**src/rtl/imem_pkg.sv**
```systemverilog
// Shared definitions for the instruction-memory arbiter: FSM states,
// memory read/write strobe values and the write range check.
package imem_pkg;

    typedef enum logic [1:0] {
        RUN     = 2'd0,
        COLLECT = 2'd1,
        WRITE   = 2'd2
    } state_t;

    localparam logic RW_READ  = 1'b1;
    localparam logic RW_WRITE = 1'b0;

    // Evaluated in 33 bits so a pointer near 2^32 cannot wrap into range.
    function automatic logic in_range(input logic [31:0] addr, input int unsigned mem_bytes);
        return ({1'b0, addr} + 33'd3) < {1'b0, mem_bytes};
    endfunction

endpackage

```
**src/rtl/imem_arbiter_if.sv**
```systemverilog
// Memory-side bus of the arbiter: registered address/data/strobe out,
// read data back from the instruction memory.
interface imem_arbiter_if;
    logic [31:0] IAddr;
    logic [31:0] IDataIn;
    logic        RW;
    logic [31:0] IDataOut;

    modport master (output IAddr, output IDataIn, output RW, input IDataOut);
    modport slave  (input IAddr, input IDataIn, input RW, output IDataOut);
endinterface

```
**src/rtl/imem_word_packer.sv**
```systemverilog
// Big-endian byte-to-word packer; word reflects any byte shifted in this
// cycle and zero-fills the low bytes that have not arrived yet.
module imem_word_packer (
    input  logic        CLK,
    input  logic        Reset,
    input  logic        clear,
    input  logic        shift,
    input  logic [7:0]  data,
    output logic [2:0]  count,
    output logic [31:0] word
);

    logic [23:0] sr;
    logic [31:0] sr_n;
    logic [2:0]  cnt_n;

    always_comb begin
        sr_n  = shift ? {sr, data} : {8'h00, sr};
        cnt_n = count + {2'b00, shift};
        word  = '0;
        case (cnt_n)
            3'd1:    word = {sr_n[7:0], 24'h0};
            3'd2:    word = {sr_n[15:0], 16'h0};
            3'd3:    word = {sr_n[23:0], 8'h0};
            3'd4:    word = sr_n;
            default: word = '0;
        endcase
    end

    always_ff @(posedge CLK or negedge Reset) begin
        if (!Reset) begin
            sr    <= '0;
            count <= '0;
        end else if (clear) begin
            sr    <= '0;
            count <= '0;
        end else if (shift) begin
            sr    <= sr_n[23:0];
            count <= cnt_n;
        end
    end

endmodule

```
**src/rtl/imem_arbiter.sv**
```systemverilog
// Shares one instruction memory between CPU fetches and a byte-stream
// program loader; the CPU is held off while a load is in progress.
module imem_arbiter
    import imem_pkg::*;
#(
    parameter int unsigned MEM_BYTES = 300
) (
    input  logic        CLK,
    input  logic        Reset,
    input  logic        FetchReq,
    input  logic [31:0] FetchAddr,
    output logic [31:0] FetchData,
    output logic        FetchValid,
    output logic        CpuHold,
    input  logic        LoadStart,
    input  logic [31:0] LoadBase,
    input  logic        LoadValid,
    input  logic [7:0]  LoadByte,
    output logic        LoadReady,
    input  logic        LoadDone,
    output logic        LoadErr,
    output logic [15:0] WordCount,
    imem_arbiter_if.master mem
);

    state_t      state, state_n;
    logic [31:0] ptr;
    logic        fin, last;
    logic        shift, pk_clear, word_go;
    logic [2:0]  pk_cnt;
    logic [31:0] pk_word;
    logic        fetch_vld;
    logic        err;
    logic [15:0] wc;

    imem_word_packer u_packer (
        .CLK   (CLK),
        .Reset (Reset),
        .clear (pk_clear),
        .shift (shift),
        .data  (LoadByte),
        .count (pk_cnt),
        .word  (pk_word)
    );

    always_ff @(posedge CLK or negedge Reset) begin
        if (!Reset) state <= RUN;
        else        state <= state_n;
    end

    always_comb begin
        state_n  = state;
        shift    = 1'b0;
        word_go  = 1'b0;
        pk_clear = 1'b0;
        last     = 1'b0;
        case (state)
            RUN: begin
                if (LoadStart) begin
                    state_n  = COLLECT;
                    pk_clear = 1'b1;
                end
            end
            COLLECT: begin
                shift = LoadValid;
                // A byte arriving with LoadDone is folded into the final word.
                if (LoadValid && (pk_cnt == 3'd3 || LoadDone)) begin
                    state_n = WRITE;
                    word_go = 1'b1;
                    last    = LoadDone;
                end else if (LoadDone) begin
                    if (pk_cnt == 3'd0) begin
                        state_n = RUN;
                    end else begin
                        state_n = WRITE;
                        word_go = 1'b1;
                        last    = 1'b1;
                    end
                end
            end
            WRITE: begin
                state_n  = fin ? RUN : COLLECT;
                pk_clear = 1'b1;
            end
            default: state_n = RUN;
        endcase
    end

    always_ff @(posedge CLK or negedge Reset) begin
        if (!Reset) begin
            ptr         <= '0;
            fin         <= 1'b0;
            wc          <= '0;
            err         <= 1'b0;
            fetch_vld   <= 1'b0;
            mem.IAddr   <= '0;
            mem.IDataIn <= '0;
            mem.RW      <= RW_READ;
        end else begin
            fetch_vld <= (state == RUN) && (state_n == RUN) && FetchReq;
            mem.RW    <= RW_READ;
            if (state_n == RUN) mem.IAddr <= FetchAddr;
            if (state == RUN && LoadStart) begin
                ptr <= LoadBase & ~32'h3;
                wc  <= '0;
                err <= 1'b0;
                fin <= 1'b0;
            end
            if (word_go) begin
                mem.IAddr   <= ptr;
                mem.IDataIn <= pk_word;
                fin         <= last;
                if (in_range(ptr, MEM_BYTES)) mem.RW <= RW_WRITE;
                else                          err    <= 1'b1;
            end
            if (state == WRITE) begin
                ptr <= ptr + 32'd4;
                if (wc != 16'hFFFF) wc <= wc + 16'd1;
            end
        end
    end

    // Memory read is combinational on the registered address, so the word
    // is forwarded in the cycle after the request to keep latency at one.
    assign FetchData  = fetch_vld ? mem.IDataOut : '0;
    assign FetchValid = fetch_vld;
    assign CpuHold    = (state != RUN);
    assign LoadReady  = (state == COLLECT);
    assign LoadErr    = err;
    assign WordCount  = wc;

endmodule

```
**src/flat_wrapper.sv**
```systemverilog
// flat-port wrapper written by rule: the top's interface ports become plain ports
module imem_arbiter_flat import imem_pkg::*;
#(
    parameter int unsigned MEM_BYTES = 300
)
  (CLK, Reset, FetchReq, FetchAddr, FetchData, FetchValid, CpuHold, LoadStart, LoadBase, LoadValid, LoadByte, LoadReady, LoadDone, LoadErr, WordCount, mem_IAddr, mem_IDataIn, mem_RW, mem_IDataOut);
  imem_arbiter_if mem_i ();
  input  logic CLK;
  input  logic Reset;
  input  logic FetchReq;
  input  logic [31:0] FetchAddr;
  output logic [31:0] FetchData;
  output logic FetchValid;
  output logic CpuHold;
  input  logic LoadStart;
  input  logic [31:0] LoadBase;
  input  logic LoadValid;
  input  logic [7:0] LoadByte;
  output logic LoadReady;
  input  logic LoadDone;
  output logic LoadErr;
  output logic [15:0] WordCount;
  output wire logic [$bits(mem_i.IAddr)-1:0] mem_IAddr;
  output wire logic [$bits(mem_i.IDataIn)-1:0] mem_IDataIn;
  output wire logic [$bits(mem_i.RW)-1:0] mem_RW;
  input wire logic [$bits(mem_i.IDataOut)-1:0] mem_IDataOut;
  assign mem_IAddr = mem_i.IAddr;
  assign mem_IDataIn = mem_i.IDataIn;
  assign mem_RW = mem_i.RW;
  assign mem_i.IDataOut = mem_IDataOut;
  imem_arbiter #(.MEM_BYTES(MEM_BYTES)) u_core (.CLK(CLK), .Reset(Reset), .FetchReq(FetchReq), .FetchAddr(FetchAddr), .FetchData(FetchData), .FetchValid(FetchValid), .CpuHold(CpuHold), .LoadStart(LoadStart), .LoadBase(LoadBase), .LoadValid(LoadValid), .LoadByte(LoadByte), .LoadReady(LoadReady), .LoadDone(LoadDone), .LoadErr(LoadErr), .WordCount(WordCount), .mem(mem_i));
endmodule
```
**config.mk**
```make
export PLATFORM = asap7
export DESIGN_NAME = imem_arbiter_flat
export DESIGN_NICKNAME = d
export VERILOG_FILES = /design/src/rtl/imem_pkg.sv /design/src/rtl/imem_arbiter_if.sv /design/src/rtl/imem_word_packer.sv /design/src/rtl/imem_arbiter.sv /design/src/flat_wrapper.sv
export SDC_FILE = /design/constraint.sdc
export NUM_CORES = 1
export LEC_CHECK = 0
export BUFFER_PORTS_ARGS = -buffer_cell BUFx2_ASAP7_75t_R
export CAP_MARGIN = 5
export CORE_UTILIZATION = 60
export CORNER = TC
export CTS_CLUSTER_SIZE = 20
export DETAILED_ROUTE_END_ITERATION = 10
export PLACE_DENSITY = 0.89
export REMOVE_ABC_BUFFERS = 1
export SLEW_MARGIN = 10
export SYNTH_ARGS = -nofsm -noshare
export SYNTH_HDL_FRONTEND = slang
export SYNTH_SLANG_ARGS = --single-unit
```
**constraint.sdc**
```tcl
# times in ps, capacitances in fF
create_clock -name CLK -period 517 [get_ports CLK]
set_input_delay 77.55 -clock CLK [delete_from_list [all_inputs] [get_ports CLK]]
set_output_delay 77.55 -clock CLK [all_outputs]
set_load 10 [all_outputs]
```
==> results.cfg, run 1 <==
[outcome]
run_status = complete, no violations

[logic_synthesis]
synth-seq-cells = 143
ys_top_cells_by_area = DFFASRHQNx1 43%, AND2x2 5.5%, INVx1 5.0%, OA21x2 4.7%, AOI22x1 4.1%
synth-main-ff-cell = DFFASRHQNx1
leading_post_synthesis_cells_by_instance_count = 146 x INVx1, 143 x DFFASRHQNx1, 79 x AND2x2, 68 x BUFx2, 58 x OA21x2
synthSimpleGateAreaFrac_pct = 21.5
mappedNetlistArea_um2 = 127
synthesis.instances = 927
synth_most_common_cell = INVx1
ys_async_sr_fraction_pct = 100
parity_gate_share_of_the_synthesized_area_counting_xor_and_xnor_cells_pct = 0.380
yosys.cell_types.count = 38
synth_comb_area_leader = compound AO/OA/AOI/OAI gates
synthesis.yosys.warnings = 1
synth_fa_ha_area_share_pct = 0
synth_largest_type_area_fraction_pct = 42.8
synthesis.area_per_instance_um2 = 0.137
yosys.area.top_type = DFFASRHQNx1
sequential_to_total_area_share_from_yosys_stat_pct = 42.8
synth-compound-area-share_pct = 26.0

[routing]
detail_route_antenna_nets = 0
detailedRoute.firstPassIterationCount = 4
post-route-drc-count = 0
wl_um = 2990
post_drt_via_cell_ratio = 7.59
dr.first_iter.drc_count = 340
vias = 10400
wl_per_cell_um = 2.18

[final_layout]
final.fill_count = 1074
multi_input_area_um2 = 60.7
area_growth_syn_to_layout_pct = 21.1
finalCoreUtilization_pct = 74.1
diodes = 0
nNetsFinal = 1363
register_area_um2 = 54.2
final_design_area_no_fill_um2 = 153
layout-drive-gt1-share_pct = 37.2

[sta]
max_slew_margin_pct = 7.64
fin_crit_sh_pct = 83.9
finalWorstPathRequiredPeriod_ps = 434
rsz0062_at_grt = false
hold_viol = 0
final_setup_violation_count = 0
final.setup.tns_ps = 0
timing.final.max_slew_violations = 0
clock.fmax_ghz = 2.30
tightestPinTransition_ps = 296
finClkSkew_ps = 6.05

[critical_path]
rr_startpoint = u_core.u_packer.count[1]$_DFFE_PN0P_
cp.arrival_ps = 490
critical_path.cell_chain = AND2x2, AND3x1, OR3x1, BUFx10, OA21x2, AOI22x1
critPathCaptureType = flip-flop
startpoint = u_core.u_packer.count[1]$_DFFE_PN0P_
critical_path_class = flip-flop to flip-flop
cp_max_fo = 105
crit_path_top_delay_cell = DFFASRHQNx1
cp.required_ps = 573
start_kind = flip-flop
path_delay_family = simple AND/OR/NAND/NOR gates
cp_slowest_stage_delay_ps = 84
buf_inv_on_cp = 1

[floorplan]
number_of_placement_rows = 53
core_region_area_um2 = 207
die_height_um = 16.5
die_width_um = 16.5
number_of_placed_i_o_pins = 227
die-area_um2 = 273
initial_util_pct = 61.2

[grt]
grt_max_degree = 106
gr-total-overflow = 0
global_route.usage.total_pct = 13.1
grt_pass1_vias = 9370
grt_pass1_wl_um = 4740

[clocking]
cts_tree = done
post_cts.resized_instances = 0
ctsHoldBuffers = 0
cts-root-buf = BUFx4
cts_num_sinks = 143
cts.repair_timing.setup_buffer_count = 0
clk_path_buf_depth = 2
insertion_delay_ps = 85
clk_transition_reported_paths_ps = 16
numCtsBuffers = 17
ctsHtreeMaxLevel = 4

[placed_design]
portBuffers = 224
detailedPlacementHpwl_um = 2080
place_congestion = 0.567
placed_cell_area_um2 = 148

[power]
power-per-cell-area_mw_per_mm2 = 13100
peakVddDrop_mv = 4.40
cellLeakagePower_nw = 109

[min_path]
timing.hold.worst.start = FetchAddr[0]
hold_removal_path_class = input pin to flip-flop

[job]
cap_viol_max_count = 0
-- worst reg2reg max path: cells and delay by family, from the launching register on --
family,cells,stage delay [ps]
AOI/OAI and AO/OA,2,175
buffers and inverters,1,40
DFF,1,84
and+or+nand+nor,3,108
-- path summary, 6_finish.rpt --
check	to	slack, ps	depth (start not counted)
worst max-delay path	u_core.mem.IAddr[31]$_DFFE_PN0P_	83	6
worst min-delay path	u_core.mem.IAddr[0]$_DFFE_PN0P_	12	2
worst max register to register	u_core.mem.IAddr[31]$_DFFE_PN0P_	83	6
worst min register to register	u_core.mem.IAddr[6]$_DFFE_PN0P_	57	1
max in group asynchronous	u_core.mem.IAddr[28]$_DFFE_PN0P_	353	2
min in group asynchronous	u_core.WordCount[1]$_DFF_PN0_	16	1
-- state kept, by name, indices dropped and copies added (netlist names) --
| name | cells |
|---|---|
| u_core.u_packer.sr | 24 |
| u_core.u_packer.count | 3 |
| u_core.fin | 1 |
| u_core.mem.RW | 1 |
| u_core.mem.IDataIn | 32 |
| u_core.mem.IAddr | 32 |
| u_core.LoadErr | 1 |
| u_core.ptr | 30 |
| u_core.state | 2 |
| u_core.FetchValid | 1 |
| u_core.WordCount | 16 |
-- cell usage in the layout, fill, tap and decap left out, types with 17 or more instances in the layout --
master,synthesis,layout
BUFx2,68,225
INVx1,146,145
DFFASRHQNx1,143,143
TIEHIx1,1,143
AND2x2,79,79
OA21x2,58,58
AO21x1,57,57
NAND2x1,55,55
AOI22x1,36,36
OR4x1,30,30
OR3x1,26,26
AND4x1,25,25
BUFx10,0,22
AND3x1,19,19
NOR2x1,19,19
OA211x2,19,19
AO32x1,18,18
AO221x1,17,17
-- logic make-up (layout without fill, tap and decap cells) --
family                 count (synthesis)  count (layout)
AND/OR/NAND/NOR                      292             292
other                                  1             143
AO/OA/AOI/OAI                        270             270
flip-flops                           143             143
XOR/XNOR                               3               3
buffers and inverters                218             414
-- layer usage --
metal | up-vias | wire length, um | GRT usage [%] | share of wire (%)
M7 | - | 0 | 0 | 0
M6 | 0 | 0 | 0 | 0
M5 | 0 | 112 | 3.96 | 3.7
M4 | 133 | 405 | 3.62 | 14
M3 | 997 | 1460 | 25.9 | 49
M2 | 5531 | 1010 | 30.8 | 34
M1 | 3739 | - | - | -
-- layout make-up --
type | count | area share, %
multi-input cells | 565 | 39.6
flip-flops and latches | 143 | 35.3
repair buffers | 237 | 11.6
inverters | 146 | 4.17
tie cells | 143 | 4.08
clock buffers | 24 | 2.94
well taps | 106 | 2.01
clock inverters | 7 | 0.380
-- metrics by stage --
step / std cells / hold WS (ps) / power (mW) / worst slack, ps
floorplan: 997 / 50.9 / 1.50 / -407
global placement: 1340 / 56.5 / 1.68 / 122
detailed placement: 1340 / 57.1 / 1.70 / 123
CTS: 1371 / 10.6 / 2.01 / 124
global route: 1371 / 8.02 / 2.07 / 109
finish: 1371 / 11.7 / 2.01 / 83.1
-- where the power goes --
group / internal (mW) / switching, mW / total (mW)
Combinational: 0.382 / 0.679 / 1.06
Clock: 0.183 / 0.129 / 0.312
Sequential: 0.494 / 0.145 / 0.640
Power figures use the tool's default switching activity.
==> run 2, diff against run 1 <==
--- a/config.mk
+++ b/config.mk
@@ -7,11 +7,11 @@
 export LEC_CHECK = 0
 export BUFFER_PORTS_ARGS = -buffer_cell BUFx2_ASAP7_75t_R
 export CAP_MARGIN = 5
-export CORE_UTILIZATION = 60
+export CORE_UTILIZATION = 50
 export CORNER = TC
 export CTS_CLUSTER_SIZE = 20
 export DETAILED_ROUTE_END_ITERATION = 10
-export PLACE_DENSITY = 0.89
+export PLACE_DENSITY = 0.8
 export REMOVE_ABC_BUFFERS = 1
 export SLEW_MARGIN = 10
 export SYNTH_ARGS = -nofsm -noshare
==> constraint.sdc (replaced) <==
# times in ps, capacitances in fF
create_clock -name CLK -period 351 [get_ports CLK]
set_input_delay 52.65 -clock CLK [delete_from_list [all_inputs] [get_ports CLK]]
set_output_delay 52.65 -clock CLK [all_outputs]
set_load 10 [all_outputs]
==> results.cfg, run 2 (synthesized netlist as in run 1, its figures left out) <==
[final_layout]
most_common_cell_after_layout_fill_and_taps_aside = BUFx2
layout-drive-gt1-share_pct = 42.2
diodes = 0
area_growth_syn_to_layout_pct = 28.2
layout.cells.non_filler = 1488
finalCoreUtilization_pct = 65.4
nNetsFinal = 1469
final.fill_count = 1308
layout.cells.most_common_list = 274 x BUFx2, 144 x INVx1, 143 x DFFASRHQNx1, 143 x TIEHIx1, 79 x AND2x2
top_regs = u_core.mem.IAddr x32, u_core.mem.IDataIn x32, u_core.ptr x30

[critical_path]
startpoint = u_core.state[1]$_DFF_PN0_
start_kind = flip-flop
cp_max_fo = 28
rr_startpoint = u_core.ptr[9]$_DFFE_PN0P_
cp_slowest_stage_delay_ps = 61
critPathCaptureType = output port
worst_r2r_endpoint = u_core.ptr[31]$_DFFE_PN0P_
cp.arrival_ps = 272
rr_worst_depth = 5
timing.reg2reg.setup_slack_ps = 29
critical_path_class = flip-flop to output port
critical_path.endpoint = CpuHold
cp.required_ps = 298
crit_path_top_delay_cell = DFFASRHQNx1
critical_path.cell_chain = BUFx3, NAND2x1, BUFx2

[power]
p_comb_share_pct = 56.8
power.net_switching_mw = 1.44
power-per-cell-area_mw_per_mm2 = 18800
pwr-share-seq_pct = 28.6
peakVddDrop_mv = 7.15
totalPowerFinal_mw = 3.05
power_switching_share_pct = 47.2
power.clock.fraction_pct = 14.6
cellLeakagePower_nw = 120
pint_mw = 1.61

[routing]
wl_um = 3140
detail_route_antenna_nets = 0
detailedRoute.firstPassIterationCount = 4
dr.first_iter.drc_count = 219
wl_per_cell_um = 2.11
post_drt_via_cell_ratio = 7.16
post-route-drc-count = 0
vias = 10661

[min_path]
hold_removal_path_class = input pin to flip-flop

[clocking]
insertion_delay_ps = 84
ctsHtreeMaxLevel = 4
clk_path_buf_depth = 2
cts_num_sinks = 143
clk_transition_reported_paths_ps = 15
numCtsBuffers = 17
cts-root-buf = BUFx4
cts_tree = done

[floorplan]
die-area_um2 = 321
die_width_um = 17.9
initial_util_pct = 51.0
number_of_placement_rows = 58
core_region_area_um2 = 249
die_height_um = 17.9
number_of_placed_i_o_pins = 227

[placed_design]
place_congestion = 0.581
place.detailed.instances = 1406
detailedPlacementHpwl_um = 2260
portBuffers = 224

[sta]
finalWorstPathRequiredPeriod_ps = 325
rsz0062_at_grt = false
final.setup.tns_ps = 0
tightestPinTransition_ps = 206
final_setup_violation_count = 0
finClkSkew_ps = 5.39
hold_viol = 0
fin_crit_sh_pct = 92.6
clock.fmax_ghz = 3.08
timing.final.max_slew_violations = 0
max_slew_margin_pct = 35.5

[grt]
gr-total-overflow = 0
global_route.usage.total_pct = 11.7
use_m4_pct = 2.86
global_route.peak_usage_layer = M2
grt_pass1_vias = 9685
grt_max_degree = 55
grt_pass1_wl_um = 4930
use_m2_pct = 27.9
m3_usage_pct = 23.5

[job]
cap_viol_max_count = 0

[outcome]
run_status = complete, no violations
## run 2: cell count changes in the layout (fill, tap and decap cells not counted), sizes merged
cell and delta:
BUF +103, INV +3, CKINVDC +1
## run 2: what timing repair did
action                     CTS  global route
hold endpoints to repair    59             2
resized for setup            1             0
setup endpoints to repair    1             0
hold buffers                47             2
setup buffers                1             0
## run 2: power by group through the flow
stage	Clock, mW	Sequential (mW)	Combinational, mW
floorplan	0	0.923	1.28
finish	0.446	0.873	1.73
detailed placement	0	0.887	1.71
CTS	0.450	0.873	1.73
global placement	0	0.882	1.69
global route	0.465	0.885	1.79
## run 2: critical path, delay by kind of cell (launching register included)
kind / cells / cell delay [ps]
AND/OR/NAND/NOR: 1 / 35
buffers and inverters: 2 / 89
flip-flops: 1 / 61
## run 2: through the flow
| stage | worst slack (ps) | instance area [um^2] | hold slack [ps] |
|---|---|---|---|
| 6_report | 25.9 | 163 | 2.32 |
| 5_1_grt | 12.3 | 163 | 0.0597 |
| 4_1_cts | 24.0 | 162 | 0.629 |
| 3_5_place_dp | 33.2 | 154 | 57.0 |
| 3_3_place_gp | 34.7 | 154 | 56.7 |
| 2_1_floorplan | -573 | 128 | 26.0 |
## run 2: worst min-delay path by stage
stage	from	to	slack (ps)	depth (start not counted)
final	LoadStart	u_core.FetchValid$_DFF_PN0_	2	3
after global routing	FetchAddr[0]	u_core.mem.IAddr[0]$_DFFE_PN0P_	0.06	3
after CTS	LoadStart	u_core.FetchValid$_DFF_PN0_	0.6	3
after detailed placement	u_core.mem.IAddr[14]$_DFFE_PN0P_	u_core.mem.IAddr[14]$_DFFE_PN0P_	57	1
after global placement	u_core.mem.IAddr[20]$_DFFE_PN0P_	u_core.mem.IAddr[20]$_DFFE_PN0P_	57	1
after floorplan	Reset	u_core.mem.RW$_DFF_PN1_	26	0
## run 2: area by class of cell
class | instances | area, um^2 | share of cell area [%]
timing repair buffer | 343 | 26.5 | 16.3
tie | 143 | 6.25 | 3.85
tap | 116 | 3.38 | 2.08
sequential | 143 | 54.2 | 33.4
multi-input combinational | 565 | 60.7 | 37.4
inverter | 146 | 6.42 | 3.95
clock inverter | 11 | 1.20 | 0.736
clock buffer | 21 | 3.89 | 2.40
## run 2: layer usage
| metal | share of wire (%) | up-vias | wire length (um) |
|---|---|---|---|
| M1 | - | 3952 | - |
| M2 | 34 | 5707 | 1080 |
| M3 | 49 | 885 | 1530 |
| M4 | 14 | 117 | 433 |
| M5 | 3.3 | 0 | 103 |
| M6 | 0 | 0 | 0 |
| M7 | 0 | - | 0 |
==> run 3, diff against run 2 <==
--- a/config.mk
+++ b/config.mk
@@ -11,7 +11,7 @@
 export CORNER = TC
 export CTS_CLUSTER_SIZE = 20
 export DETAILED_ROUTE_END_ITERATION = 10
-export PLACE_DENSITY = 0.8
+export PLACE_DENSITY = 0.9
 export REMOVE_ABC_BUFFERS = 1
 export SLEW_MARGIN = 10
 export SYNTH_ARGS = -nofsm -noshare
==> results.cfg, run 3 (synthesized netlist as in run 1, its figures left out) <==
[outcome]
run_status = complete, no violations

[sta]
final_setup_violation_count = 0
timing.final.max_slew_violations = 0
finClkSkew_ps = 6.03
max_slew_margin_pct = 41.8
finalWorstPathRequiredPeriod_ps = 340
clock.fmax_ghz = 2.94
fin_crit_sh_pct = 96.8
hold_viol = 0
tightestPinTransition_ps = 186

[critical_path]
cp.arrival_ps = 401
critical_path_class = flip-flop to flip-flop
cp_max_fo = 83
critPathCaptureType = flip-flop
cp.required_ps = 412
start_kind = flip-flop

[power]
pint_mw = 1.65
p_comb_share_pct = 56.0
power.clock.fraction_pct = 15.5
pwr-share-seq_pct = 28.4
totalPowerFinal_mw = 3.08
power_switching_share_pct = 46.4
power-per-cell-area_mw_per_mm2 = 19000
peakVddDrop_mv = 7.19
power.net_switching_mw = 1.43
cellLeakagePower_nw = 121

[clocking]
cts_tree = done
clk_transition_reported_paths_ps = 17
ctsHtreeMaxLevel = 4
cts_num_sinks = 143
clk_path_buf_depth = 2
cts.repair_timing.setup_buffer_count = 0
insertion_delay_ps = 85
cts-root-buf = BUFx4
numCtsBuffers = 17

[grt]
grt_pass1_vias = 9915
grt_max_degree = 84
global_route.usage.total_pct = 11.6
grt_pass1_wl_um = 4880
gr-total-overflow = 0

[routing]
total_length_of_routed_m3_wires_um = 1540
wl_per_cell_um = 2.13
dr.first_iter.drc_count = 365
route.layer.m2.wl_um = 985
detailroute.wirelength.m4_um = 497
post-route-drc-count = 0
post_drt_via_cell_ratio = 7.24
detail_route_antenna_nets = 0
wl_um = 3150
detailedRoute.firstPassIterationCount = 4
vias = 10719

[final_layout]
finalCoreUtilization_pct = 65.4
top_regs = u_core.mem.IAddr x32, u_core.mem.IDataIn x32, u_core.ptr x30
layout.cells.non_filler = 1480
area_growth_syn_to_layout_pct = 28.3
layout-drive-gt1-share_pct = 41.9
diodes = 0
nNetsFinal = 1462
most_common_cell_after_layout_fill_and_taps_aside = BUFx2
layout.cells.most_common_list = 273 x BUFx2, 143 x INVx1, 143 x DFFASRHQNx1, 143 x TIEHIx1, 79 x AND2x2

[placed_design]
portBuffers = 224
detailedPlacementHpwl_um = 2240
place_congestion = 0.582
place.detailed.instances = 1399

[floorplan]
core_region_area_um2 = 249
initial_util_pct = 51.0
die-area_um2 = 321
die_width_um = 17.9
die_height_um = 17.9
number_of_placed_i_o_pins = 227
number_of_placement_rows = 58

[job]
cap_viol_max_count = 0

[min_path]
hold_removal_path_class = input pin to flip-flop
[run 3: cell types whose count changed in the layout (fill, tap and decap cells not counted), sizes merged]
| cell | change |
|---|---|
| BUF | -4 |
| OAI21 | +1 |
| CKINVDC | -1 |
| INV | -4 |
[run 3: critical path: stages (launching register included)]
cell and delay [ps]:
DFFASRHQNx1 72, BUFx3 38, AO211x2 28, OR3x1 41
BUFx24 41, OA21x2 47, AOI22x1 16
[run 3: worst paths after layout]
path                       cells after the start                                  to  slack (ps)                       startpoint
max in group asynchronous                      4  u_core.mem.IDataIn[20]$_DFFE_PN0P_         212                            Reset
min in group asynchronous                      3    u_core.mem.IAddr[18]$_DFFE_PN0P_           9                            Reset
min reg2reg                                    1     u_core.mem.IAddr[6]$_DFFE_PN0P_          57  u_core.mem.IAddr[6]$_DFFE_PN0P_
max reg2reg                                    6    u_core.mem.IAddr[18]$_DFFE_PN0P_          11        u_core.state[0]$_DFF_PN0_
min                                            3          u_core.ptr[13]$_DFFE_PN0P_           4                     LoadBase[13]
max                                            6    u_core.mem.IAddr[18]$_DFFE_PN0P_          11        u_core.state[0]$_DFF_PN0_
[run 3: power groups by stage]
stage | registers [mW] | logic [mW] | clock network, mW
after global routing | 0.888 | 1.79 | 0.496
after floorplan | 0.923 | 1.28 | 0
after CTS | 0.874 | 1.72 | 0.482
after global placement | 0.878 | 1.69 | 0
after detailed placement | 0.883 | 1.70 | 0
final | 0.877 | 1.73 | 0.479
[run 3: routing by layer]
metal / vias up / share of wire [%] / GRT usage [%]
M1: 3939 / - / -
M4: 136 / 16 / 3.75
M3: 1035 / 49 / 23.7
M2: 5605 / 31 / 26.0
M7: - / 0.032 / 0
M5: 2 / 4.1 / 3.70
M6: 2 / 0 / 0
[run 3: final cells by class]
cell class                      count  area, um^2
Tie cell                          143        6.25
Timing Repair Buffer              335        26.2
Fill cell                        1154        86.0
Inverter                          146        6.44
Clock inverter                      6       0.510
Tap cell                          116        3.38
Clock buffer                       25        4.81
Sequential cell                   143        54.2
Multi-Input combinational cell    566        60.8
[run 3: timing repair]
| action | in CTS | in global routing |
|---|---|---|
| pin swaps | 0 | 1 |
| endpoints found under the setup margin | 1 | 24 |
| endpoints found under the hold margin | 70 | 2 |
| gates cloned | 0 | 1 |
| gates resized for setup | 1 | 4 |
| hold buffers | 48 | 1 |
[run 3: per-stage QoR]
stage	area (um^2)	TNS (ps)	setup slack, ps	hold WS [ps]
finish	163	0	11.4	3.78
CTS	162	0	5.31	2.33
floorplan	128	-31548	-573	26.0
global route	163	-0.128	-0.128	0.594
global placement	154	0	17.2	56.5
detailed placement	154	0	17.6	57.3
